This design was run with modified .lib files in place of the original ASAP7 PDK's. Gate delays, capacitances and power were changed (see the excerpt below), so these are not the results of the original ASAP7. The PDK's .lef, .gds and wire RC files are unchanged.

===== src/rtl/ex_stage_pkg.sv =====
// Shared constants for the execute stage: ALU control codes and ALUOp encodings.
package ex_stage_pkg;

  localparam int XLEN_DEFAULT       = 64;
  localparam int REG_ADDR_W_DEFAULT = 5;

  // 4-bit ALU control codes understood by the ALU
  typedef enum logic [3:0] {
    ALU_ADD = 4'b0000,
    ALU_SUB = 4'b0001,
    ALU_AND = 4'b0010,
    ALU_OR  = 4'b0011
  } alu_ctrl_e;

  // ALUOp field produced by the main decoder
  typedef enum logic [1:0] {
    ALUOP_MEM    = 2'b00,
    ALUOP_BRANCH = 2'b01,
    ALUOP_RTYPE  = 2'b10,
    ALUOP_ITYPE  = 2'b11
  } alu_op_e;

  // funct3 values the decoder distinguishes
  localparam logic [2:0] F3_ADDSUB = 3'b000;
  localparam logic [2:0] F3_AND    = 3'b111;
  localparam logic [2:0] F3_OR     = 3'b110;

endpackage


===== src/rtl/alu.sv =====
// 64-bit ALU: add/sub/and/or with zero flag and signed overflow status.
module alu
  import ex_stage_pkg::*;
#(
  parameter int XLEN = XLEN_DEFAULT
) (
  input  logic [XLEN-1:0] a,
  input  logic [XLEN-1:0] b,
  input  logic [3:0]      Alu_control,
  output logic [XLEN-1:0] result,
  output logic            zero,
  output logic            overflow
);

  // Operation select; overflow is signed and only meaningful for add/sub
  always_comb begin
    result   = '0;
    overflow = 1'b0;
    case (Alu_control)
      ALU_ADD: begin
        result   = a + b;
        overflow = (a[XLEN-1] == b[XLEN-1]) && (result[XLEN-1] != a[XLEN-1]);
      end
      ALU_SUB: begin
        result   = a - b;
        overflow = (a[XLEN-1] != b[XLEN-1]) && (result[XLEN-1] != a[XLEN-1]);
      end
      ALU_AND: result = a & b;
      ALU_OR:  result = a | b;
      default: result = '0;
    endcase
  end

  assign zero = (result == '0);

endmodule


===== src/rtl/ex_stage_alu_control.sv =====
// Decodes ALUOp plus funct fields into the ALU control code.
module ex_stage_alu_control
  import ex_stage_pkg::*;
(
  input  logic [1:0] alu_op,
  input  logic [2:0] funct3,
  input  logic       funct7b5,
  output logic [3:0] alu_control
);

  // Unlisted funct3 combinations fall back to ADD
  always_comb begin
    alu_control = ALU_ADD;
    case (alu_op)
      ALUOP_MEM:    alu_control = ALU_ADD;
      ALUOP_BRANCH: alu_control = ALU_SUB;
      ALUOP_RTYPE: begin
        case (funct3)
          F3_ADDSUB: alu_control = funct7b5 ? ALU_SUB : ALU_ADD;
          F3_AND:    alu_control = ALU_AND;
          F3_OR:     alu_control = ALU_OR;
          default:   alu_control = ALU_ADD;
        endcase
      end
      ALUOP_ITYPE: begin
        case (funct3)
          F3_AND:  alu_control = ALU_AND;
          F3_OR:   alu_control = ALU_OR;
          default: alu_control = ALU_ADD;
        endcase
      end
      default: alu_control = ALU_ADD;
    endcase
  end

endmodule


===== src/rtl/ex_stage.sv =====
// Execute stage: operand forwarding, ALU drive, beq resolution, EX/MEM register.
module ex_stage
  import ex_stage_pkg::*;
#(
  parameter int XLEN       = XLEN_DEFAULT,
  parameter int REG_ADDR_W = REG_ADDR_W_DEFAULT
) (
  input  logic                  clk,
  input  logic                  reset,
  input  logic                  stall,
  input  logic                  flush,
  input  logic                  id_ex_valid,
  input  logic [XLEN-1:0]       id_ex_pc,
  input  logic [XLEN-1:0]       id_ex_rs1_data,
  input  logic [XLEN-1:0]       id_ex_rs2_data,
  input  logic [XLEN-1:0]       id_ex_imm,
  input  logic [REG_ADDR_W-1:0] id_ex_rs1,
  input  logic [REG_ADDR_W-1:0] id_ex_rs2,
  input  logic [REG_ADDR_W-1:0] id_ex_rd,
  input  logic [1:0]            id_ex_alu_op,
  input  logic [2:0]            id_ex_funct3,
  input  logic                  id_ex_funct7b5,
  input  logic                  id_ex_alu_src,
  input  logic                  id_ex_branch,
  input  logic                  id_ex_mem_read,
  input  logic                  id_ex_mem_write,
  input  logic                  id_ex_reg_write,
  input  logic                  id_ex_mem_to_reg,
  input  logic [REG_ADDR_W-1:0] fwd_mem_rd,
  input  logic                  fwd_mem_reg_write,
  input  logic [XLEN-1:0]       fwd_mem_data,
  input  logic [REG_ADDR_W-1:0] fwd_wb_rd,
  input  logic                  fwd_wb_reg_write,
  input  logic [XLEN-1:0]       fwd_wb_data,
  output logic                  ex_mem_valid,
  output logic                  ex_mem_mem_read,
  output logic                  ex_mem_mem_write,
  output logic                  ex_mem_reg_write,
  output logic                  ex_mem_mem_to_reg,
  output logic [XLEN-1:0]       ex_mem_alu_result,
  output logic [XLEN-1:0]       ex_mem_store_data,
  output logic [REG_ADDR_W-1:0] ex_mem_rd,
  output logic                  ex_mem_overflow,
  output logic                  ex_mem_branch_taken,
  output logic [XLEN-1:0]       ex_mem_branch_target
);

  typedef struct packed {
    logic                  valid;
    logic                  mem_read;
    logic                  mem_write;
    logic                  reg_write;
    logic                  mem_to_reg;
    logic                  overflow;
    logic                  branch_taken;
    logic [XLEN-1:0]       alu_result;
    logic [XLEN-1:0]       store_data;
    logic [REG_ADDR_W-1:0] rd;
    logic [XLEN-1:0]       branch_target;
  } ex_mem_t;

  // Operand index 0 is rs1, index 1 is rs2
  logic [REG_ADDR_W-1:0] rs_idx [2];
  logic [XLEN-1:0]       rs_reg [2];
  logic [XLEN-1:0]       rs_fwd [2];

  assign rs_idx[0] = id_ex_rs1;
  assign rs_idx[1] = id_ex_rs2;
  assign rs_reg[0] = id_ex_rs1_data;
  assign rs_reg[1] = id_ex_rs2_data;

  // x0 never forwards; the younger EX/MEM result wins over MEM/WB
  genvar gi;
  generate
    for (gi = 0; gi < 2; gi++) begin : g_fwd
      assign rs_fwd[gi] =
        (fwd_mem_reg_write && (fwd_mem_rd == rs_idx[gi]) && (rs_idx[gi] != '0)) ? fwd_mem_data :
        (fwd_wb_reg_write  && (fwd_wb_rd  == rs_idx[gi]) && (rs_idx[gi] != '0)) ? fwd_wb_data  :
        rs_reg[gi];
    end
  endgenerate

  logic [3:0]      alu_ctrl;
  logic [XLEN-1:0] alu_b;
  logic [XLEN-1:0] alu_result;
  logic            alu_zero;
  logic            alu_overflow;

  assign alu_b = id_ex_alu_src ? id_ex_imm : rs_fwd[1];

  ex_stage_alu_control u_alu_control (
    .alu_op      (id_ex_alu_op),
    .funct3      (id_ex_funct3),
    .funct7b5    (id_ex_funct7b5),
    .alu_control (alu_ctrl)
  );

  alu #(.XLEN(XLEN)) u_alu (
    .a           (rs_fwd[0]),
    .b           (alu_b),
    .Alu_control (alu_ctrl),
    .result      (alu_result),
    .zero        (alu_zero),
    .overflow    (alu_overflow)
  );

  ex_mem_t ex_mem_q;
  ex_mem_t ex_mem_d;

  // Next EX/MEM contents: flush beats stall; invalid instructions load as bubbles
  always_comb begin
    ex_mem_d = ex_mem_q;
    if (!stall || flush) begin
      ex_mem_d.alu_result    = alu_result;
      ex_mem_d.store_data    = rs_fwd[1];
      ex_mem_d.rd            = id_ex_rd;
      ex_mem_d.branch_target = id_ex_pc + (id_ex_imm << 1);
      if (flush || !id_ex_valid) begin
        ex_mem_d.valid        = 1'b0;
        ex_mem_d.mem_read     = 1'b0;
        ex_mem_d.mem_write    = 1'b0;
        ex_mem_d.reg_write    = 1'b0;
        ex_mem_d.mem_to_reg   = 1'b0;
        ex_mem_d.overflow     = 1'b0;
        ex_mem_d.branch_taken = 1'b0;
      end else begin
        ex_mem_d.valid        = 1'b1;
        ex_mem_d.mem_read     = id_ex_mem_read;
        ex_mem_d.mem_write    = id_ex_mem_write;
        ex_mem_d.reg_write    = id_ex_reg_write;
        ex_mem_d.mem_to_reg   = id_ex_mem_to_reg;
        ex_mem_d.overflow     = alu_overflow;
        ex_mem_d.branch_taken = id_ex_branch & alu_zero;
      end
    end
  end

  // EX/MEM pipeline register with synchronous clear
  always_ff @(posedge clk) begin
    if (reset) begin
      ex_mem_q <= '0;
    end else begin
      ex_mem_q <= ex_mem_d;
    end
  end

  assign ex_mem_valid         = ex_mem_q.valid;
  assign ex_mem_mem_read      = ex_mem_q.mem_read;
  assign ex_mem_mem_write     = ex_mem_q.mem_write;
  assign ex_mem_reg_write     = ex_mem_q.reg_write;
  assign ex_mem_mem_to_reg    = ex_mem_q.mem_to_reg;
  assign ex_mem_alu_result    = ex_mem_q.alu_result;
  assign ex_mem_store_data    = ex_mem_q.store_data;
  assign ex_mem_rd            = ex_mem_q.rd;
  assign ex_mem_overflow      = ex_mem_q.overflow;
  assign ex_mem_branch_taken  = ex_mem_q.branch_taken;
  assign ex_mem_branch_target = ex_mem_q.branch_target;

endmodule


===== config.mk =====
export PLATFORM = asap7
export DESIGN_NAME = ex_stage
export DESIGN_NICKNAME = d
export VERILOG_FILES = /design/src/rtl/ex_stage_pkg.sv /design/src/rtl/alu.sv /design/src/rtl/ex_stage_alu_control.sv /design/src/rtl/ex_stage.sv
export SDC_FILE = /design/constraint.sdc
export NUM_CORES = 1
export LEC_CHECK = 0
export ABC_AREA = 0
export BUFFER_PORTS_ARGS = -buffer_cell BUFx4_ASAP7_75t_R
export CAP_MARGIN = 40
export CORE_MARGIN = 1
export CORE_UTILIZATION = 44
export CORNER = TC
export DETAILED_ROUTE_END_ITERATION = 10
export MAX_ROUTING_LAYER = M5
export PLACE_DENSITY = 0.67
export RECOVER_POWER = 25
export SYNTH_ARGS = -nofsm -noshare
export SYNTH_HDL_FRONTEND = slang
export SYNTH_SLANG_ARGS = --single-unit
export TC_NLDM_LIB_FILES = /design/modified/asap7sc7p5t_AO_RVT_TT_nldm_211120.lib /design/modified/asap7sc7p5t_INVBUF_RVT_TT_nldm_220122.lib /design/modified/asap7sc7p5t_OA_RVT_TT_nldm_211120.lib /design/modified/asap7sc7p5t_SIMPLE_RVT_TT_nldm_211120.lib /design/modified/asap7sc7p5t_SEQ_RVT_TT_nldm_220123.lib

===== constraint.sdc =====
# times in ps, capacitances in fF
create_clock -name clk -period 700 [get_ports clk]
set_clock_uncertainty 20 [all_clocks]
set_input_delay 0 -clock clk [delete_from_list [all_inputs] [get_ports clk]]
set_output_delay 0 -clock clk [all_outputs]
set_load 1 [all_outputs]

===== asap7_excerpts/config.mk =====
# From asap7/config.mk (excerpt)
# The design's config.mk overrides what is set with ?=.
export DONT_USE_CELLS          = *x1p*_ASAP7* *xp*_ASAP7*
export DONT_USE_CELLS          += SDF* ICG*
export MIN_ROUTING_LAYER       ?= M2
export MIN_CLK_ROUTING_LAYER   ?= M4
export MAX_ROUTING_LAYER       ?= M7

===== asap7_excerpts/tech.lef =====
# From asap7/lef/asap7_tech_1x_201209.lef (excerpt)
LAYER M2
  TYPE ROUTING ;
  DIRECTION HORIZONTAL ;
  WIDTH 0.018 ;
  PITCH 0.045 0.036 ;
END M2
LAYER M3
  TYPE ROUTING ;
  DIRECTION VERTICAL ;
  PITCH 0.036 ;
  WIDTH 0.018 ;
END M3
LAYER M4
  TYPE ROUTING ;
  DIRECTION HORIZONTAL ;
  PITCH 0.048 ;
  WIDTH 0.024 ;
END M4
LAYER M5
  TYPE ROUTING ;
  DIRECTION VERTICAL ;
  PITCH 0.048 ;
  WIDTH 0.024 ;
END M5
LAYER M6
  TYPE ROUTING ;
  DIRECTION HORIZONTAL ;
  PITCH 0.064 ;
  WIDTH 0.032 ;
END M6
LAYER M7
  TYPE ROUTING ;
  DIRECTION VERTICAL ;
  PITCH 0.064 ;
  WIDTH 0.032 ;
  TYPE ROUTING ;
  DIRECTION VERTICAL ;
END M7
# From asap7/lef/asap7sc7p5t_28_R_1x_220121a.lef (excerpt)
SITE asap7sc7p5t
  CLASS CORE ;
  SIZE 0.054 BY 0.270 ;
END asap7sc7p5t

===== asap7_excerpts/setRC.tcl =====
# From asap7/setRC.tcl (excerpt)
# kohm/um and fF/um, for estimates until the routed wires are extracted.
set_layer_rc -layer M2 -resistance 4.62311E-02 -capacitance 1.84542E-01
set_layer_rc -layer M3 -resistance 3.63251E-02 -capacitance 1.53955E-01
set_layer_rc -layer M4 -resistance 2.03083E-02 -capacitance 1.89434E-01
set_layer_rc -layer M5 -resistance 1.93005E-02 -capacitance 1.71593E-01
set_layer_rc -layer M6 -resistance 1.18619E-02 -capacitance 1.76146E-01
set_layer_rc -layer M7 -resistance 1.25311E-02 -capacitance 1.47030E-01
set_wire_rc -signal -resistance 3.23151E-02 -capacitance 1.73323E-01
set_wire_rc -clock -resistance 5.13971E-02 -capacitance 1.44549E-01

===== asap7_excerpts/modified/cells.lib =====
/* modified .lib (not the original values) */
/* Excerpt of the modified library that the flow read. It holds, for a selection of cell families,
   the type with the most instances after synthesis of the first run. It also covers part of the
   worst setup path after synthesis of the first run. Some of that path's arcs have their delay
   table, with only the index points near the path's slews and loads. Where several tables fit an
   arc's edges, the slowest sets its delay; tables that set no delay on this path are left out.
   Further tables are examples, with their first few index points only. All files have the units and
   conditions of the first. Other cells, attributes and tables are omitted. */
/* /design/modified/asap7sc7p5t_AO_RVT_TT_nldm_211120.lib (modified) */
library (asap7sc7p5t_AO_RVT_TT_nldm_211120) {
  delay_model : table_lookup;
  capacitive_load_unit (1,ff);
  leakage_power_unit : "1pW";
  time_unit : "1ps";
  voltage_unit : "1V";
  nom_voltage : 0.7;
  lu_table_template (delay_template_7x7_x1) {
    variable_1 : input_net_transition;
    variable_2 : total_output_net_capacitance;
  }
  power_lut_template (power_template_7x7_x1) {
    variable_1 : input_transition_time;
    variable_2 : total_output_net_capacitance;
  }
  cell (AO21x1_ASAP7_75t_R) {
    area : 0.08748;
    leakage_power () {
      value : 197.773;
    }
    pin (Y) {
      direction : output;
      function : "(A1 * A2) + (B)";
      max_capacitance : 46.08;
      internal_power () {
        related_pin : "B";
        when : "(!A1 * !A2)";
        rise_power (power_template_7x7_x1) {
          index_1 ("5, 10, 20");
          index_2 ("0.72, 1.44, 2.88");
          values ( \
            "0.0747933, 0.0777932, 0.0802493", \
            "0.0717149, 0.0745454, 0.0770917", \
            "0.0686986, 0.0710842, 0.0742975" \
          );
        }
      }
    }
    pin (A1) {
      direction : input;
      capacitance : 0.611627;
    }
    pin (A2) {
      direction : input;
      capacitance : 0.627022;
    }
    pin (B) {
      direction : input;
      capacitance : 0.627811;
    }
  }
  cell (AOI211x1_ASAP7_75t_R) {
    area : 0.17496;
    pin (Y) {
      direction : output;
      function : "(!A1 * !B * !C) + (!A2 * !B * !C)";
      max_capacitance : 46.08;
      timing () {
        related_pin : "A2";
        timing_sense : negative_unate;
        timing_type : combinational;
        cell_rise (delay_template_7x7_x1) {
          index_1 ("5, 10, 20");
          index_2 ("1.44, 2.88");
          values ( \
            "11.5696, 17.1092", \
            "12.3777, 17.9476", \
            "13.7654, 19.3746" \
          );
        }
      }
    }
    pin (A1) {
      direction : input;
      capacitance : 0.903487;
    }
    pin (A2) {
      direction : input;
      capacitance : 0.995564;
    }
    pin (B) {
      direction : input;
      capacitance : 0.968739;
    }
    pin (C) {
      direction : input;
      capacitance : 1.06061;
    }
  }
}
/* /design/modified/asap7sc7p5t_INVBUF_RVT_TT_nldm_220122.lib (modified) */
library (asap7sc7p5t_INVBUF_RVT_TT_nldm_211120) {
  lu_table_template (delay_template_7x7_x1) {
    variable_1 : input_net_transition;
    variable_2 : total_output_net_capacitance;
  }
  cell (BUFx2_ASAP7_75t_R) {
    area : 0.0729;
    leakage_power () {
      value : 328.787;
    }
    pin (Y) {
      direction : output;
      function : "A";
      max_capacitance : 92.16;
      timing () {
        related_pin : "A";
        timing_sense : positive_unate;
        timing_type : combinational;
        cell_rise (delay_template_7x7_x1) {
          index_1 ("20, 40");
          index_2 ("2.88, 5.76, 11.52, 23.04");
          values ( \
            "17.8605, 22.0746, 30.1279, 46.1418", \
            "21.728, 25.986, 34.0738, 50.0466" \
          );
        }
      }
    }
    pin (A) {
      direction : input;
      capacitance : 0.571679;
    }
  }
  cell (INVx1_ASAP7_75t_R) {
    area : 0.04374;
    leakage_power () {
      value : 78.7846;
    }
    pin (Y) {
      direction : output;
      function : "!A";
      max_capacitance : 46.08;
      timing () {
        related_pin : "A";
        timing_sense : negative_unate;
        timing_type : combinational;
        cell_rise (delay_template_7x7_x1) {
          index_1 ("5, 10, 20");
          index_2 ("0.72, 1.44");
          values ( \
            "4.62779, 6.59364", \
            "5.82857, 7.78265", \
            "7.76744, 10.23" \
          );
        }
      }
    }
    pin (A) {
      direction : input;
      capacitance : 0.644725;
    }
  }
}
/* /design/modified/asap7sc7p5t_OA_RVT_TT_nldm_211120.lib (modified) */
library (asap7sc7p5t_OA_RVT_TT_nldm_211120) {
  lu_table_template (delay_template_7x7_x1) {
    variable_1 : input_net_transition;
    variable_2 : total_output_net_capacitance;
  }
  cell (OA211x2_ASAP7_75t_R) {
    area : 0.11664;
    leakage_power () {
      value : 418.297;
    }
    pin (Y) {
      direction : output;
      function : "(A1 * B * C) + (A2 * B * C)";
      max_capacitance : 92.16;
    }
    pin (A1) {
      direction : input;
      capacitance : 0.63452;
    }
    pin (A2) {
      direction : input;
      capacitance : 0.67198;
    }
    pin (B) {
      direction : input;
      capacitance : 0.511956;
    }
    pin (C) {
      direction : input;
      capacitance : 0.52579;
    }
  }
  cell (OAI21x1_ASAP7_75t_R) {
    area : 0.11664;
    pin (Y) {
      direction : output;
      function : "(!A1 * !A2) + (!B)";
      max_capacitance : 46.08;
      timing () {
        related_pin : "A2";
        timing_sense : negative_unate;
        timing_type : combinational;
        cell_fall (delay_template_7x7_x1) {
          index_1 ("20, 40, 80");
          index_2 ("1.44, 2.88");
          values ( \
            "12.1483, 16.0672", \
            "15.2423, 19.778", \
            "19.5738, 25.2754" \
          );
        }
      }
    }
    pin (A1) {
      direction : input;
      capacitance : 1.44612;
    }
    pin (A2) {
      direction : input;
      capacitance : 1.23825;
    }
    pin (B) {
      direction : input;
      capacitance : 1.6259;
    }
  }
}
/* /design/modified/asap7sc7p5t_SIMPLE_RVT_TT_nldm_211120.lib (modified) */
library (asap7sc7p5t_SIMPLE_RVT_TT_nldm_211120) {
  lu_table_template (delay_template_7x7_x1) {
    variable_1 : input_net_transition;
    variable_2 : total_output_net_capacitance;
  }
  power_lut_template (power_template_7x7_x1) {
    variable_1 : input_transition_time;
    variable_2 : total_output_net_capacitance;
  }
  cell (AND2x2_ASAP7_75t_R) {
    area : 0.08748;
    leakage_power () {
      value : 229.173;
    }
    pin (Y) {
      direction : output;
      function : "(A * B)";
      max_capacitance : 92.16;
      internal_power () {
        related_pin : "B";
        rise_power (power_template_7x7_x1) {
          index_1 ("5, 10, 20");
          index_2 ("1.44, 2.88");
          values ( \
            "0.189105, 0.197666", \
            "0.185452, 0.193919", \
            "0.178873, 0.183787" \
          );
        }
      }
    }
    pin (A) {
      direction : input;
      capacitance : 0.575158;
    }
    pin (B) {
      direction : input;
      capacitance : 0.626323;
    }
  }
  cell (AND5x1_ASAP7_75t_R) {
    area : 0.11664;
    pin (Y) {
      direction : output;
      function : "(A * B * C * D * E)";
      max_capacitance : 368.64;
      timing () {
        related_pin : "E";
        timing_sense : positive_unate;
        timing_type : combinational;
        cell_fall (delay_template_7x7_x1) {
          index_1 ("20, 40");
          index_2 ("5.76, 11.52, 23.04");
          values ( \
            "24.818, 35.2256, 55.8415", \
            "28.6521, 39.0638, 59.6706" \
          );
        }
      }
    }
    pin (A) {
      direction : input;
      capacitance : 0.61339;
    }
    pin (B) {
      direction : input;
      capacitance : 0.556518;
    }
    pin (C) {
      direction : input;
      capacitance : 0.555413;
    }
    pin (D) {
      direction : input;
      capacitance : 0.557126;
    }
    pin (E) {
      direction : input;
      capacitance : 0.600979;
    }
  }
  cell (FAx1_ASAP7_75t_R) {
    area : 0.20412;
    pin (CON) {
      direction : output;
      function : "(!A * !B) + (!A * !CI) + (!B * !CI)";
      max_capacitance : 46.08;
      timing () {
        related_pin : "CI";
        timing_sense : negative_unate;
        timing_type : combinational;
        when : "(A * !B)";
        cell_fall (delay_template_7x7_x1) {
          index_1 ("5, 10, 20, 40");
          index_2 ("0.72, 1.44, 2.88");
          values ( \
            "10.7285, 13.9769, 20.3526", \
            "11.9936, 15.2515, 21.6327", \
            "14.3528, 17.6313, 24.0845", \
            "18.5756, 22.556, 29.0045" \
          );
        }
      }
    }
    pin (SN) {
      direction : output;
      function : "(A * B * !CI) + (A * !B * CI) + (!A * B * CI) + (!A * !B * !CI)";
      max_capacitance : 46.08;
    }
    pin (A) {
      direction : input;
      capacitance : 2.02793;
    }
    pin (B) {
      direction : input;
      capacitance : 2.21635;
    }
    pin (CI) {
      direction : input;
      capacitance : 1.65885;
    }
  }
  cell (MAJx2_ASAP7_75t_R) {
    area : 0.13122;
    leakage_power () {
      value : 377.551;
    }
    pin (Y) {
      direction : output;
      function : "(A * B) + (A * C) + (B * C)";
      max_capacitance : 92.16;
    }
    pin (A) {
      direction : input;
      capacitance : 0.663356;
    }
    pin (B) {
      direction : input;
      capacitance : 1.25176;
    }
    pin (C) {
      direction : input;
      capacitance : 1.0645;
    }
  }
  cell (NAND2x1_ASAP7_75t_R) {
    area : 0.08748;
    leakage_power () {
      value : 137.766;
    }
    pin (Y) {
      direction : output;
      function : "(!A) + (!B)";
      max_capacitance : 46.08;
      timing () {
        related_pin : "B";
        timing_sense : negative_unate;
        timing_type : combinational;
        cell_rise (delay_template_7x7_x1) {
          index_1 ("10, 20");
          index_2 ("1.44, 2.88, 5.76");
          values ( \
            "10.0081, 14.4721, 23.2501", \
            "12.7527, 17.2151, 25.9543" \
          );
        }
      }
    }
    pin (A) {
      direction : input;
      capacitance : 1.13871;
    }
    pin (B) {
      direction : input;
      capacitance : 1.13888;
    }
  }
  cell (NOR2x1_ASAP7_75t_R) {
    area : 0.08748;
    leakage_power () {
      value : 112.426;
    }
    pin (Y) {
      direction : output;
      function : "(!A * !B)";
      max_capacitance : 46.08;
      timing () {
        related_pin : "A";
        timing_sense : negative_unate;
        timing_type : combinational;
        cell_rise (delay_template_7x7_x1) {
          index_1 ("5, 10");
          index_2 ("0.72, 1.44, 2.88");
          values ( \
            "5.88756, 7.66735, 11.1736", \
            "6.84139, 8.63524, 12.1597" \
          );
        }
      }
    }
    pin (A) {
      direction : input;
      capacitance : 1.02139;
    }
    pin (B) {
      direction : input;
      capacitance : 1.03752;
    }
  }
  cell (OR3x1_ASAP7_75t_R) {
    area : 0.08748;
    leakage_power () {
      value : 125.459;
    }
    pin (Y) {
      direction : output;
      function : "(A) + (B) + (C)";
      max_capacitance : 46.08;
    }
    pin (A) {
      direction : input;
      capacitance : 0.579679;
    }
    pin (B) {
      direction : input;
      capacitance : 0.542001;
    }
    pin (C) {
      direction : input;
      capacitance : 0.542281;
    }
  }
  cell (OR5x1_ASAP7_75t_R) {
    area : 0.11664;
    pin (Y) {
      direction : output;
      function : "(A) + (B) + (C) + (D) + (E)";
      max_capacitance : 46.08;
      timing () {
        related_pin : "C";
        timing_sense : positive_unate;
        timing_type : combinational;
        cell_fall (delay_template_7x7_x1) {
          index_1 ("10, 20");
          index_2 ("0.72, 1.44, 2.88");
          values ( \
            "31.3335, 34.5446, 39.7065", \
            "32.7749, 35.9961, 41.1635" \
          );
        }
      }
    }
    pin (A) {
      direction : input;
      capacitance : 0.506328;
    }
    pin (B) {
      direction : input;
      capacitance : 0.460274;
    }
    pin (C) {
      direction : input;
      capacitance : 0.458646;
    }
    pin (D) {
      direction : input;
      capacitance : 0.459263;
    }
    pin (E) {
      direction : input;
      capacitance : 0.495825;
    }
  }
  cell (XNOR2x2_ASAP7_75t_R) {
    area : 0.16038;
    leakage_power () {
      value : 432.863;
    }
    pin (Y) {
      direction : output;
      function : "(A * B) + (!A * !B)";
      max_capacitance : 92.16;
      timing () {
        related_pin : "B";
        timing_sense : negative_unate;
        timing_type : combinational;
        when : "!A";
        cell_fall (delay_template_7x7_x1) {
          index_1 ("5, 10, 20");
          index_2 ("1.44, 2.88, 5.76");
          values ( \
            "29.0101, 32.1162, 37.1663", \
            "30.2711, 33.3486, 38.4032", \
            "32.5025, 35.6005, 40.6484" \
          );
        }
      }
    }
    pin (A) {
      direction : input;
      capacitance : 0.982382;
    }
    pin (B) {
      direction : input;
      capacitance : 0.949751;
    }
  }
}
/* /design/modified/asap7sc7p5t_SEQ_RVT_TT_nldm_220123.lib (modified) */
library (asap7sc7p5t_SEQ_RVT_TT_nldm_220123) {
  lu_table_template (delay_template_7x7) {
    variable_1 : input_net_transition;
    variable_2 : total_output_net_capacitance;
  }
  power_lut_template (passive_power_template_7x1) {
    variable_1 : input_transition_time;
  }
  cell (DFFHQNx1_ASAP7_75t_R) {
    area : 0.2916;
    leakage_power () {
      value : 312.442;
    }
    pin (QN) {
      direction : output;
      function : "IQN";
      max_capacitance : 46.08;
      timing () {
        related_pin : "CLK";
        timing_sense : non_unate;
        timing_type : rising_edge;
        cell_rise (delay_template_7x7) {
          index_1 ("5, 10");
          index_2 ("0.72, 1.44");
          values ( \
            "44.5413, 49.1706", \
            "46.1807, 50.8152" \
          );
        }
      }
    }
    pin (CLK) {
      direction : input;
      capacitance : 0.41302;
      internal_power () {
        when : "(!D * !QN)";
        fall_power (passive_power_template_7x1) {
          index_1 ("5, 10, 20");
          values ( \
            "0.579575, 0.576109, 0.570151" \
          );
        }
      }
    }
    pin (D) {
      direction : input;
      capacitance : 0.486175;
    }
    ff (IQN,IQNN) {
      clocked_on : "CLK";
      next_state : "!D";
    }
  }
}

Results with the modified .lib:
### Yosys cells after proc, flatten, opt, wreduce, memory -nomap -nowiden

Index checks and enable logic that the tools add are counted.
Widths: inputs -> output; s select.

* flip-flop bits (word level): 204
* input port bits: 428
* output and inout port bits: 204
* word-level logic and storage cells: 65

* $add $sub $neg: 3
* eq/ne operators: 16
* multiplexer cells: 12
* bitwise gates (word level): 3
* reductions and logical operators: 20

Operator list (number)
* $mux 64: 5
* $pmux 64 s4: 1
* $add 64x64->64: 2
* $and 64x64->64: 1
* $logic_not 64->1: 1
* $or 64x64->64: 1
* $sub 64x64->64: 1
* $eq 5x5->1: 4
* $pmux 4 s4: 1
* $pmux 4 s3: 1
* $logic_and 1x1->1: 10
* $reduce_bool 5->1: 2
* $eq 4x2->1 const B: 2
* $mux 7: 1
* $eq 3x3->1 const B: 2
* $eq 2x2->1 const B: 2
* $eq 4x1->1 const B: 1
* $logic_not 4->1: 1
* $pmux 2 s2: 1
* $logic_not 3->1: 1
* $ne 1x1->1: 3
* $eq 2x1->1 const B: 1
* $logic_not 1->1: 2
* $logic_not 2->1: 1
* 5 further kinds: 6

### Logic depth before layout (Yosys ltp)

Gate-level depths: netlist of the first run.

* word-level depth: 11
* depth in mapped cells: 24
* gate-level depth less buffers: 22

### Hierarchy

From an unflattened synthesis of the first run, not the netlist that was laid out.

* cells, all modules: 4392
* area total of the unflattened synthesis: 473.996 µm²

Modules (own cells, without submodules)
* ex_stage: instances 1, cells each 2413, area each 266.712 µm², sequential area each 59.486 µm²
* alu: instances 1, cells each 1968, area each 206.409 µm², sequential area each 0.000 µm²
* ex_stage_alu_control: instances 1, cells each 11, area each 0.875 µm², sequential area each 0.000 µm²

### Worst setup path before layout of the first run

No wires, ideal clock.

* kind: input to register
* start point: in id_ex_rs1[4]
* end point: reg ex_mem_q, in the netlist ex_mem_branch_taken
* arrival time: 547.1 ps
* required time: 660.6 ps
* slack: 113.5 ps
* stages on the path: 23
* cell sequence: OR5x1 -> AND5x1 -> NAND2x1 -> BUFx2 -> BUFx2 -> BUFx2 -> OAI21x1 -> NAND2x1 -> FAx1 -> OR3x1 -> AO32x1 -> AOI211x1 -> AO21x1 -> AO211x2 -> AO21x1 -> AO21x1 -> XNOR2x2 -> AO221x1 -> OR5x1 -> OR4x1 -> OR5x1 -> OR5x1 -> OAI21x1

* longest elaborated chain between the ends: 10
* elaborated cells on any way between the ends: 17

Ends and longest elaborated chain
* start: declaration: RTL line ex_stage.sv:17 `input logic [REG_ADDR_W-1:0] id_ex_rs1,`
* $eq 5x5->1: RTL line ex_stage.sv:78 `(fwd_wb_reg_write && (fwd_wb_rd == rs_idx[gi]) && (rs_idx[gi] != '0)) ? fwd_wb_data :`
* $logic_and 1x1->1 (2 in a row): RTL line ex_stage.sv:78
* $mux 64: RTL line ex_stage.sv:78
* $mux 64 *: RTL line ex_stage.sv:77 `(fwd_mem_reg_write && (fwd_mem_rd == rs_idx[gi]) && (rs_idx[gi] != '0)) ? fwd_mem_data :`
* $sub 64x64->64 (tied with other cells): RTL line alu.sv:25 `result = a - b;`
* $pmux 64 s4 *: RTL line alu.sv:19 `case (Alu_control)`
* $logic_not 64->1 *: RTL line alu.sv:34 `assign zero = (result == '0);`
* $and 1x1->1 *: RTL line ex_stage.sv:133 `ex_mem_d.branch_taken = id_ex_branch & alu_zero;`
* $mux 7 *: RTL line ex_stage.sv:118 `if (flush || !id_ex_valid) begin`
* end signal: assignment: RTL line ex_stage.sv:143 `ex_mem_q <= ex_mem_d;`
* end: declaration: RTL line ex_stage.sv:107 `ex_mem_t ex_mem_q;`

Every way passes the cells marked *; elsewhere a longest branch is shown, timed or not.
A chain may end at the register's enable or synchronous reset.

### Worst setup path after layout of the first run

* start point: in id_ex_rs2[1]
* end point: reg ex_mem_q, in the netlist ex_mem_branch_taken

* longest elaborated chain between the ends: 11
* elaborated cells on any way between the ends: 18

Ends and longest elaborated chain
* start: declaration: RTL line ex_stage.sv:18 `input logic [REG_ADDR_W-1:0] id_ex_rs2,`
* $eq 5x5->1: RTL line ex_stage.sv:78
* $logic_and 1x1->1 (2 in a row): RTL line ex_stage.sv:78
* $mux 64: RTL line ex_stage.sv:78
* $mux 64 *: RTL line ex_stage.sv:77
* $mux 64 *: RTL line ex_stage.sv:89 `assign alu_b = id_ex_alu_src ? id_ex_imm : rs_fwd[1];`
* $sub 64x64->64 (tied with other cells): RTL line alu.sv:25
* $pmux 64 s4 *: RTL line alu.sv:19
* $logic_not 64->1 *: RTL line alu.sv:34
* $and 1x1->1 *: RTL line ex_stage.sv:133
* $mux 7 *: RTL line ex_stage.sv:118

Marked as above.

### The excerpt's cells in the synthesized netlist of the first run

Cells by type
* INVx1: number 425, total area 18.590 µm²
* AND2x2: number 378, total area 33.067 µm²
* AO21x1: number 377, total area 32.980 µm²
* NAND2x1: number 279, total area 24.407 µm²
* OA211x2: number 261, total area 30.443 µm²
* MAJx2: number 208, total area 27.294 µm²
* DFFHQNx1: number 204, total area 59.486 µm²
* BUFx2: number 200, total area 14.580 µm²
* XNOR2x2: number 172, total area 27.585 µm²
* NOR2x1: number 94, total area 8.223 µm²
* OAI21x1: number 92, total area 10.731 µm²
* OR3x1: number 91, total area 7.961 µm²
* AOI211x1: number 34, total area 5.949 µm²
* OR5x1: number 21, total area 2.449 µm²
* AND5x1: number 6, total area 0.700 µm²
* FAx1: number 4, total area 0.816 µm²
* types not in the excerpt (27): number 1199, total area 157.435 µm²
* all cells: number 4045, total area 462.696 µm²

### Cell delays on the worst setup path before layout of the first run

No wires, ideal clock.

* kind: input to register
* input arrival: 0.0 ps

Arc by arc
* OR5x1: arc E -> Y, transitions fall -> fall, input slew 0.0 ps, fanout 3, output load 2.77 fF, cell delay 39.5 ps, arrival at the output 39.5 ps
* AND5x1: arc E -> Y, transitions fall -> fall, input slew 21.9 ps, fanout 5, output load 4.33 fF, cell delay 22.6 ps, arrival at the output 62.1 ps
* NAND2x1: arc B -> Y, transitions fall -> rise, input slew 18.1 ps, fanout 3, output load 3.40 fF, cell delay 18.3 ps, arrival at the output 80.4 ps
* BUFx2: arc A -> Y, transitions rise -> rise, input slew 27.8 ps, fanout 10, output load 8.53 fF, cell delay 27.5 ps, arrival at the output 107.8 ps
* BUFx2: arc A -> Y, transitions rise -> rise, input slew 28.7 ps, fanout 10, output load 10.69 fF, cell delay 30.7 ps, arrival at the output 138.5 ps
* BUFx2: arc A -> Y, transitions rise -> rise, input slew 35.2 ps, fanout 10, output load 9.36 fF, cell delay 30.1 ps, arrival at the output 168.6 ps
* OAI21x1: arc A2 -> Y, transitions rise -> fall, input slew 31.3 ps, fanout 2, output load 2.02 fF, cell delay 15.6 ps, arrival at the output 184.2 ps
* NAND2x1: arc A -> Y, transitions fall -> rise, input slew 18.9 ps, fanout 1, output load 1.66 fF, cell delay 14.6 ps, arrival at the output 198.9 ps
* FAx1: arc CI -> CON, transitions rise -> fall, input slew 17.4 ps, fanout 3, output load 2.09 fF, cell delay 19.9 ps, arrival at the output 218.8 ps
* OR3x1: arc A -> Y, transitions fall -> fall, input slew 32.1 ps, fanout 1, output load 0.45 fF, cell delay 22.5 ps, arrival at the output 241.2 ps
* AO32x1: arc A2 -> Y, transitions fall -> fall, input slew 7.5 ps, fanout 2, output load 1.62 fF, cell delay 21.6 ps, arrival at the output 262.8 ps
* AOI211x1: arc A2 -> Y, transitions fall -> rise, input slew 11.7 ps, fanout 2, output load 1.65 fF, cell delay 13.4 ps, arrival at the output 276.3 ps
* AO21x1: arc A1 -> Y, transitions rise -> rise, input slew 21.2 ps, fanout 5, output load 4.90 fF, cell delay 24.8 ps, arrival at the output 301.1 ps
* AO211x2: arc A1 -> Y, transitions rise -> rise, input slew 30.6 ps, fanout 5, output load 4.62 fF, cell delay 28.3 ps, arrival at the output 329.4 ps
* AO21x1: arc A1 -> Y, transitions rise -> rise, input slew 17.6 ps, fanout 5, output load 4.48 fF, cell delay 23.2 ps, arrival at the output 352.6 ps
* AO21x1: arc A1 -> Y, transitions rise -> rise, input slew 28.3 ps, fanout 1, output load 0.95 fF, cell delay 14.8 ps, arrival at the output 367.4 ps
* XNOR2x2: arc B -> Y, transitions rise -> fall, input slew 8.8 ps, fanout 1, output load 0.57 fF, cell delay 28.1 ps, arrival at the output 395.5 ps
* AO221x1: arc B1 -> Y, transitions fall -> fall, input slew 7.7 ps, fanout 2, output load 1.13 fF, cell delay 19.5 ps, arrival at the output 415.0 ps
* OR5x1: arc B -> Y, transitions fall -> fall, input slew 9.9 ps, fanout 1, output load 0.56 fF, cell delay 28.6 ps, arrival at the output 443.6 ps
* OR4x1: arc D -> Y, transitions fall -> fall, input slew 10.6 ps, fanout 1, output load 0.50 fF, cell delay 25.9 ps, arrival at the output 469.6 ps
* OR5x1: arc E -> Y, transitions fall -> fall, input slew 8.8 ps, fanout 1, output load 0.46 fF, cell delay 31.7 ps, arrival at the output 501.3 ps
* OR5x1: arc C -> Y, transitions fall -> fall, input slew 10.1 ps, fanout 1, output load 1.43 fF, cell delay 34.5 ps, arrival at the output 535.8 ps
* OAI21x1: arc A1 -> Y, transitions fall -> rise, input slew 15.3 ps, fanout 1, output load 0.49 fF, cell delay 11.3 ps, arrival at the output 547.1 ps

* arrival time: 547.1 ps
* required time: 660.6 ps
* slack: 113.5 ps

Results with the modified .lib:
==> flow_summary.toml, run 1 <==
[timing]
relSlewSlack = 0.253
fmax_mhz = 1770
worst_pin_slew_ps = 239
min_period_ps = 566
setup_tns_ps = 0
slew_viol_final = 0
rsz0062_at_grt = "false"
setup_viol = 0
min_period_over_period = 0.809
final_hold_viol_count = 0

[critical_path]
cp_slowest_stage_delay_ps = 48
cp_cell_sequence = "BUFx4, OR5x1, OA211x2, AND3x1, BUFx6f, AOI221x1, OA21x2, XNOR2x2, AND4x1, OA21x2, AO211x2, AO221x1, AO21x1, OA221x2, OA22x2, OR4x1, OR5x1, OR4x1, OR5x1, OAI21x1"
endpoint_kind = "register"
cpMaxStageDelayCell = "XNOR2x2"
critPathArrivalTime_ps = 592
r2r_start = "ex_mem_store_data[52]"
critical_path_class = "in -> reg"
path_buf_inv = 2
critPathCapture = "ex_mem_branch_taken"
startpoint_type = "primary input"
reg2reg_to = "ex_mem_store_data[52]"
worst-path-max-fanout = 48
crit_start = "id_ex_rs2[1]"
rrSetupSlack_ps = 559
worstPathRequired_ps = 726
cp_common_cell = "OR5x1"
worst-path-stages = 20
rr_worst_depth = 4
path_delay_family = "compound AO/OA/AOI/OAI gates"

[placed_design]
placement.io_buffers = 631
gp_congestion = 0.787
dp_hpwl_um = 14700
placedInstanceArea_um2 = 524
place_inst = 4799

[synthesis]
yosys_warnings = 1
synth_compound_area_frac = 0.368
synthXorXnorAreaFrac = 0.0947
synth_cells = 4045
synth-simple-area-share = 0.271
synth_fa_ha_area_frac = 0.0608
avgSynthCellArea_um2 = 0.114
ys_ff_latch = 204
ys_types = 43
netlist_area_um2 = 463
synth.net_count = 4477
yosysTopAreaCell = "DFFHQNx1"
ys.flop_type = "DFFHQNx1"
synth_async_sr_flop_share = 0
synth_top_area_frac = 0.129
synth.area.top_cells = "DFFHQNx1 13%, AND2x2 7.1%, AO21x1 7.1%"
ys_seq_area_frac = 0.129
synth_comb_area_leader = "compound AO/OA/AOI/OAI gates"

[layout]
fin_cells = 5445
multiInputGateArea_um2 = 368
nFillCells = 5676
seq_area_um2 = 59.5
area_growth_pct = 24.5
layout.nets = 5571
design_area_um2 = 576
drive_above_1_share = 0.556
n_antenna_cell = 0

[route]
wl_m4_um = 3290
vias = 46800
wl_per_cell_um = 3.37
first_pass_iters = 5
vias_per_cell = 8.59
drtIter0Drc = 1259
wl_m2_um = 6420
drc = 0
ant_nets = 0
routed-wl-m3_um = 7960
routed_wl_um = 18300

[cts]
cts.clk_slew.worst_paths_ps = 12
htreeDepth = 1
insertion_delay_ps = 59
cts_tree = "done"
cts_root_buf = "BUFx8"
cts_buffers = 14
postCtsResizedCells = 0
postCtsSetupBuffers = 0
clockBufferDepth = 3
cts.sinks = 204

[outcome]
status = "complete, no violations"

[global_route]
grt_max_degree = 109
grt_pass1_vias = 40400
grt_usage = 0.230
grt_pass1_wl_um = 25700
grt-ovfl-total = 0

[flow_run]
cap_viol_max_count = 0

[floorplan]
die-area_um2 = 1190
start_util = 0.444
io_pins = 632
placementRows = 119
die_h_um = 34.4
core_area_um2 = 1040
die_w_um = 34.4

[worst_hold_path]
worstHoldPathType = "in -> reg"

[pwr]
p_leak_nw = 947
irDropWorstVdd_mv = 1.75
p_per_area_nw_per_um2 = 3490
==> power breakdown <==
part	switching (W)	internal, W	total, W
logic	0.000698	0.000595	0.00129
clock network	0.000139	0.000146	0.000285
registers	0.0000242	0.000407	0.000432
==> routing by layer <==
| metal | vias to the layer above | part of all wire | global-route usage |
|---|---|---|---|
| M2 | 25100 | 0.35 | 0.414 |
| M3 | 4333 | 0.43 | 0.328 |
| M7 | - | 0 | - |
| M1 | 16800 | - | - |
| M4 | 555 | 0.18 | 0.0873 |
| M6 | 0 | 0 | - |
| M5 | 0 | 0.036 | 0.0362 |
==> worst reg2reg max path, delay by kind of cell (launching register included) <==
kind            cells  stage delay (ps)
compound gates      1               26
buf+inv             2               26
flops               1               56
simple gates        1                5
==> cell families (layout without fill, tap and decap cells) <==
kind of cell | after synthesis | after routing
xor gates and xnor gates | 273 | 273
AOI/OAI and AO/OA | 1371 | 1371
and+or+nand+nor | 1336 | 1336
adders and majority gates | 212 | 212
buffers and inverters | 649 | 1751
DFF | 204 | 204
==> cells in the mapped netlist (3+ instances only) <==
cell type / number
MAJx2: 208
AO31x2: 42
BUFx2: 200
AND2x2: 378
OAI22x1: 13
AOI22x1: 8
AND5x1: 6
OR5x1: 21
AOI211x1: 34
OA211x2: 261
AO211x2: 15
DFFHQNx1: 204
AO221x1: 72
XOR2x2: 99
XNOR2x2: 172
AOI221x1: 66
OA22x2: 8
NOR3x1: 12
INVx1: 425
OA221x2: 3
OR3x1: 91
OA31x2: 60
BUFx6f: 3
FAx1: 4
AND3x1: 162
AND4x1: 146
NAND3x1: 63
AO22x1: 7
AO32x1: 23
OR2x2: 65
NAND2x1: 279
NOR2x1: 94
OR4x1: 19
AO222x2: 6
AOI21x1: 67
BUFx3: 18
AO21x1: 377
OA21x2: 216
OAI21x1: 92
==> final cells by class <==
type / count / share of cell area
clock buffer: 20 / 0.00944
clock inverter: 4 / 0.000911
inverter: 425 / 0.0323
multi-input combinational: 3192 / 0.638
sequential: 204 / 0.103
tap: 298 / 0.0151
timing repair buffer: 1302 / 0.201
==> worst min-delay path by stage <==
stage / startpoint / endpoint / slack (ps) / depth (start not counted)
2_1_floorplan: reset / ex_mem_branch_taken / -14 / 2
3_3_place_gp: id_ex_mem_to_reg / ex_mem_mem_to_reg / 8 / 4
3_5_place_dp: id_ex_mem_to_reg / ex_mem_mem_to_reg / 9 / 4
4_1_cts: id_ex_rs2_data[0] / ex_mem_store_data[0] / 0.05 / 8
5_1_grt: fwd_mem_data[38] / ex_mem_store_data[38] / 0.9 / 7
6_report: id_ex_rs2_data[41] / ex_mem_store_data[41] / 4 / 8
==> layout by cell type, fill, tap and decap left out, types with 67 or more instances in the layout <==
cell type / synthesis / routed
BUFx4: 0 / 631
BUFx2: 200 / 622
INVx1: 425 / 424
AND2x2: 378 / 378
AO21x1: 377 / 377
NAND2x1: 279 / 279
OA211x2: 261 / 261
OA21x2: 216 / 216
MAJx2: 208 / 208
DFFHQNx1: 204 / 204
XNOR2x2: 172 / 172
AND3x1: 162 / 162
AND4x1: 146 / 146
XOR2x2: 99 / 99
NOR2x1: 94 / 94
OAI21x1: 92 / 92
OR3x1: 91 / 91
AO221x1: 72 / 72
AOI21x1: 67 / 67
==> stage by stage <==
stage               worst slack [ps]  hold WS [ps]   util  total power, W
global placement                86.1          8.13  0.503         0.00162
CTS                              154        0.0497  0.552         0.00199
floorplan                        114         -13.7      -         0.00134
finish                           134          3.52  0.553         0.00201
detailed placement              81.1          8.71  0.504         0.00163
global route                     130         0.861  0.553         0.00206
==> repair_timing <==
item	4_1_cts	5_1_grt
hold buffers	614	7
endpoints found under the setup margin	0	0
endpoints found under the hold margin	147	6
Note: power is estimated with default switching activity, not from simulation.
==> run 2, diff against run 1 <==
ABC_AREA = 1   (was 0)
PLACE_DENSITY = 0.66   (was 0.67)
clock period = 545 ps   (was 700 ps; I/O delays follow)
Results with the modified .lib:
==> run 2 against run 1 <==
- clock power up 29%
- combinational power up 33%
- sequential power up 26%
- design area rose by 16%
- worst hold slack improved by 0.86 ps
- global-route usage up 0.87 points
- sequential share of layout area shrank 1.4 points
- utilization grew 2.1 points
- worst setup slack lost 67 ps
- area after synthesis is 11% higher
- largest power group unchanged
- highest routed layer unchanged
==> flow_summary.toml, run 2 <==
[timing]
fmax_mhz = 2090
setup_slack_ps = 66.2
slew_viol_final = 0
hold_slack_ps = 4.38
setup_tns_ps = 0
min_period_ps = 479
rsz0062_at_grt = "false"
setup_viol = 0
final_hold_viol_count = 0
min_period_over_period = 0.878
worst_pin_slew_ps = 296
relSlewSlack = 0.0742

[synthesis]
ys_ff_latch = 204
synth_cells = 5160
synth_top_area_frac = 0.217
synth_async_sr_flop_share = 0
ys_types = 40
yosysTopAreaCell = "AOI21x1"
synth.area.top_cells = "AOI21x1 22%, AND2x2 13%, DFFHQNx1 12%"
synth.most_common_cell = "INVx1"
synth.net_count = 5592
yosys_warnings = 1
netlist_area_um2 = 512
avgSynthCellArea_um2 = 0.0993
yosys-top-cells-count = "990 x INVx1, 952 x AOI21x1, 781 x AND2x2, 652 x NOR2x1, 303 x AO21x1"
ys.flop_type = "DFFHQNx1"
ys_seq_area_frac = 0.116

[placed_design]
place_ws_ps = 65.1
placement.io_buffers = 631
dp_hpwl_um = 16700
gp_congestion = 0.771
place_inst = 5982

[global_route]
grt_usage = 0.238
grt_pass1_vias = 47000
grt_pass1_wl_um = 28800
grt_max_degree = 101
grt-ovfl-total = 0

[critical_path]
startpoint_type = "primary input"
worst-path-max-fanout = 29
critPathArrivalTime_ps = 506
cp_slowest_stage_delay_ps = 46
endpoint_kind = "register"
worstPathRequired_ps = 572
cpMaxStageDelayCell = "BUFx3"
critical_path_class = "in -> reg"

[floorplan]
placementRows = 126
die-area_um2 = 1300
die_h_um = 36.1
die_w_um = 36.1
start_util = 0.442
core_area_um2 = 1160
io_pins = 632

[layout]
fin_cells = 7148
drive_above_1_share = 0.463
layout.nets = 7257
final_util = 0.574
mostFrequentLayoutCells = "1142 x BUFx2, 984 x INVx1, 952 x AOI21x1, 781 x AND2x2, 652 x NOR2x1"
area_growth_pct = 29.9
layout_commonest_cell = "BUFx2"
n_antenna_cell = 0

[route]
routed-wl-m3_um = 9970
ant_nets = 0
vias_per_cell = 7.28
wl_m2_um = 6310
wl_m4_um = 2810
wl_per_cell_um = 2.86
drc = 0
routed_wl_um = 20500
vias = 52000
first_pass_iters = 4
drtIter0Drc = 794

[pwr]
irDropWorstVdd_mv = 2.13
p_leak_nw = 1090
p_per_area_nw_per_um2 = 3950

[cts]
insertion_delay_ps = 61
cts_buffers = 15
cts.clk_slew.worst_paths_ps = 17
clockBufferDepth = 3
cts_root_buf = "BUFx8"
postCtsSetupBuffers = 0
cts.sinks = 204
htreeDepth = 1
cts_tree = "done"

[outcome]
status = "complete, no violations"

[worst_hold_path]
worstHoldPathType = "in -> reg"

[flow_run]
cap_viol_max_count = 0
[run 2: cell types whose count changed in the layout (fill, tap and decap cells not counted), sizes merged, moves of 146 or more]
cell,change
NOR2,+657
MAJ,-146
BUF,+528
AOI21,+885
OA211,-251
INV,+592
AND2,+421
[run 2: final timing paths]
kind,from,depth (start not counted),to,slack [ps]
worst max-delay path,fwd_wb_rd[1],36,ex_mem_branch_taken,66
worst min-delay path,id_ex_pc[17],9,ex_mem_branch_target[18],4
worst max register to register,ex_mem_branch_taken,7,ex_mem_branch_taken,384
worst min register to register,ex_mem_alu_result[33],1,ex_mem_alu_result[33],30
[run 2: worst max-delay path, delay by kind of cell]
family | cells | cell delay (ps)
buffers and inverters | 11 | 172
AOI/OAI and AO/OA | 8 | 91
and+or+nand+nor | 17 | 218
[run 2: cell type report]
type	count	area [µm²]
clock buffer	18	5.19
clock inverter	6	0.773
fill	6514	493
inverter	1015	44.9
multi-input combinational	3757	392
sequential	204	59.5
tap	316	9.21
timing repair buffer	1832	155
[run 2: metrics by stage]
stage / power [W] / cell area [µm²]
6_report: 0.00263 / 666
5_1_grt: 0.00270 / 666
4_1_cts: 0.00261 / 666
3_5_place_dp: 0.00206 / 577
3_3_place_gp: 0.00206 / 576
2_1_floorplan: 0.00170 / 512
[run 2: where the power goes]
group / internal, W / switching, W
logic: 0.000695 / 0.00102
registers: 0.000517 / 0.0000250
clock network: 0.000184 / 0.000184
[run 2: cell families (layout without fill, tap and decap cells)]
| kind of cell | count (synthesis) | in the layout | synth area share |
|---|---|---|---|
| compound gates | 1607 | 1607 | 0.352 |
| flops | 204 | 204 | 0.116 |
| xor+xnor | 124 | 124 | 0.0391 |
| simple gates | 1960 | 1960 | 0.356 |
| buf+inv | 1199 | 2871 | 0.119 |
| fa+ha+maj | 66 | 66 | 0.0175 |
[run 2: timing repair]
item	4_1_cts	5_1_grt
hold buffers	1142	0
endpoints found under the hold margin	188	0
resized for setup	0	0
[run 2: metal layers]
layer,GRT usage,part of all wire,vias to the layer above
M1,-,-,19600
M2,0.363,0.31,27600
M3,0.387,0.49,4086
M6,-,0,0
M5,0.0684,0.067,0
M4,0.0729,0.14,765
M7,-,0,-
==> run 3, diff against run 2 <==
clock period = 550 ps   (was 545 ps; I/O delays follow)
Results with the modified .lib:
==> run 3 against run 2 <==
- design area about the same
- sequential share of layout area about the same
- sequential power down 0.9%
- die area unchanged
- critical path depth down 5
- clock-buffer cell count unchanged
- worst hold slack better by 1.8 ps
- register-to-register slack better by 2 ps
- clock power down 2%
- power down 0.96%
- critical path type unchanged
==> flow_summary.toml, run 3 (same netlist as run 2, synthesis figures left out) <==
[flow_run]
cap_viol_max_count = 0

[pwr]
power_w = 0.00260
p_per_area_nw_per_um2 = 3910
irDropWorstVdd_mv = 2.02
p_leak_nw = 1090

[layout]
area_growth_pct = 29.9
fin_cells = 7145
layout_commonest_cell = "BUFx2"
layout.nets = 7253
drive_above_1_share = 0.462
mostFrequentLayoutCells = "1149 x BUFx2, 984 x INVx1, 952 x AOI21x1, 781 x AND2x2, 652 x NOR2x1"
n_antenna_cell = 0

[critical_path]
worstPathRequired_ps = 578
endpoint_kind = "register"
worst-path-max-fanout = 53
cp_slowest_stage_delay_ps = 32
path_delay_family = "simple AND/OR/NAND/NOR gates"
critical_path_class = "in -> reg"
critPathArrivalTime_ps = 514
startpoint_type = "primary input"
cpMaxStageDelayCell = "BUFx6f"
path_buf_inv = 9

[route]
drc = 0
vias = 51900
drtIter0Drc = 758
first_pass_iters = 6
wl_m2_um = 6190
vias_per_cell = 7.26
wl_m4_um = 2890
routed-wl-m3_um = 10100
ant_nets = 0
wl_per_cell_um = 2.87
routed_wl_um = 20500

[placed_design]
gp_congestion = 0.781
dp_hpwl_um = 16700
place_inst = 5971
placement.io_buffers = 631

[global_route]
grt-ovfl-total = 0
grt_usage = 0.239
grt_pass1_vias = 47300
grt_max_degree = 66
grt_pass1_wl_um = 28800

[timing]
slew_viol_final = 0
setup_tns_ps = 0
relSlewSlack = 0.228
min_period_ps = 486
setup_viol = 0
rsz0062_at_grt = "false"
worst_pin_slew_ps = 247
final_hold_viol_count = 0
fmax_mhz = 2060
hold_slack_ps = 6.15
min_period_over_period = 0.883

[cts]
cts_tree = "done"
clockBufferDepth = 3
cts.clk_slew.worst_paths_ps = 14
cts_buffers = 15
cts.sinks = 204
htreeDepth = 1
cts_root_buf = "BUFx8"
insertion_delay_ps = 62
postCtsSetupBuffers = 0

[worst_hold_path]
worstHoldPathType = "in -> reg"

[floorplan]
start_util = 0.442
core_area_um2 = 1160
die-area_um2 = 1300
die_w_um = 36.1
die_h_um = 36.1
io_pins = 632
placementRows = 126

[outcome]
status = "complete, no violations"
-- run 3: cell count changes in the layout (fill, tap and decap cells not counted), sizes merged --
cell and change:
BUF -4, INV +1
-- run 3: area by class of cell --
type,instances,area [µm²]
repair buffers,1828,155
multi-input cells,3757,392
well taps,316,9.21
flip-flops and latches,204,59.5
inverters,1015,44.9
clock buffers,18,4.94
clock inverters,7,0.846
fillers,6440,493
-- run 3: power breakdown --
| group | switching, W | total [W] | leakage, nW | internal [W] |
|---|---|---|---|---|
| logic | 0.00101 | 0.00170 | 1010 | 0.000688 |
| registers | 0.0000252 | 0.000538 | 63.1 | 0.000513 |
| clock network | 0.000186 | 0.000361 | 19.8 | 0.000175 |
-- run 3: worst reg2reg max path: stages (launching register included) --
cell and delay [ps]:
DFFHQNx1 52, INVx1 13, AND3x1 15, BUFx2 15, AOI21x1 7, BUFx2 15
NOR2x2 5, BUFx2 12
-- run 3: timing repair --
item	4_1_cts	5_1_grt
hold endpoints to repair	187	2
hold buffers	1146	2
gates resized for setup	0	0
endpoints found under the setup margin	0	0
-- run 3: path summary, 6_finish.rpt --
path	from	endpoint	slack, ps	cells after the start
setup / recovery	fwd_mem_rd[4]	ex_mem_branch_taken	64	31
hold / removal	fwd_mem_data[3]	ex_mem_store_data[3]	6	8
setup reg to reg	ex_mem_branch_taken	ex_mem_branch_taken	386	7
hold reg to reg	ex_mem_alu_result[19]	ex_mem_alu_result[19]	31	1
-- run 3: per-stage QoR --
stage	utilization	instance area (µm²)	setup WS, ps
floorplan	-	512	125
global placement	0.496	575	69.9
detailed placement	0.497	576	65.9
CTS	0.574	665	103
global route	0.574	666	75.4
finish	0.574	666	64.3
-- run 3: layer usage --
metal | GRT usage | part of all wire
M3 | 0.393 | 0.49
M4 | 0.0750 | 0.14
M2 | 0.357 | 0.30
M7 | - | 0
M6 | - | 0
M5 | 0.0648 | 0.063
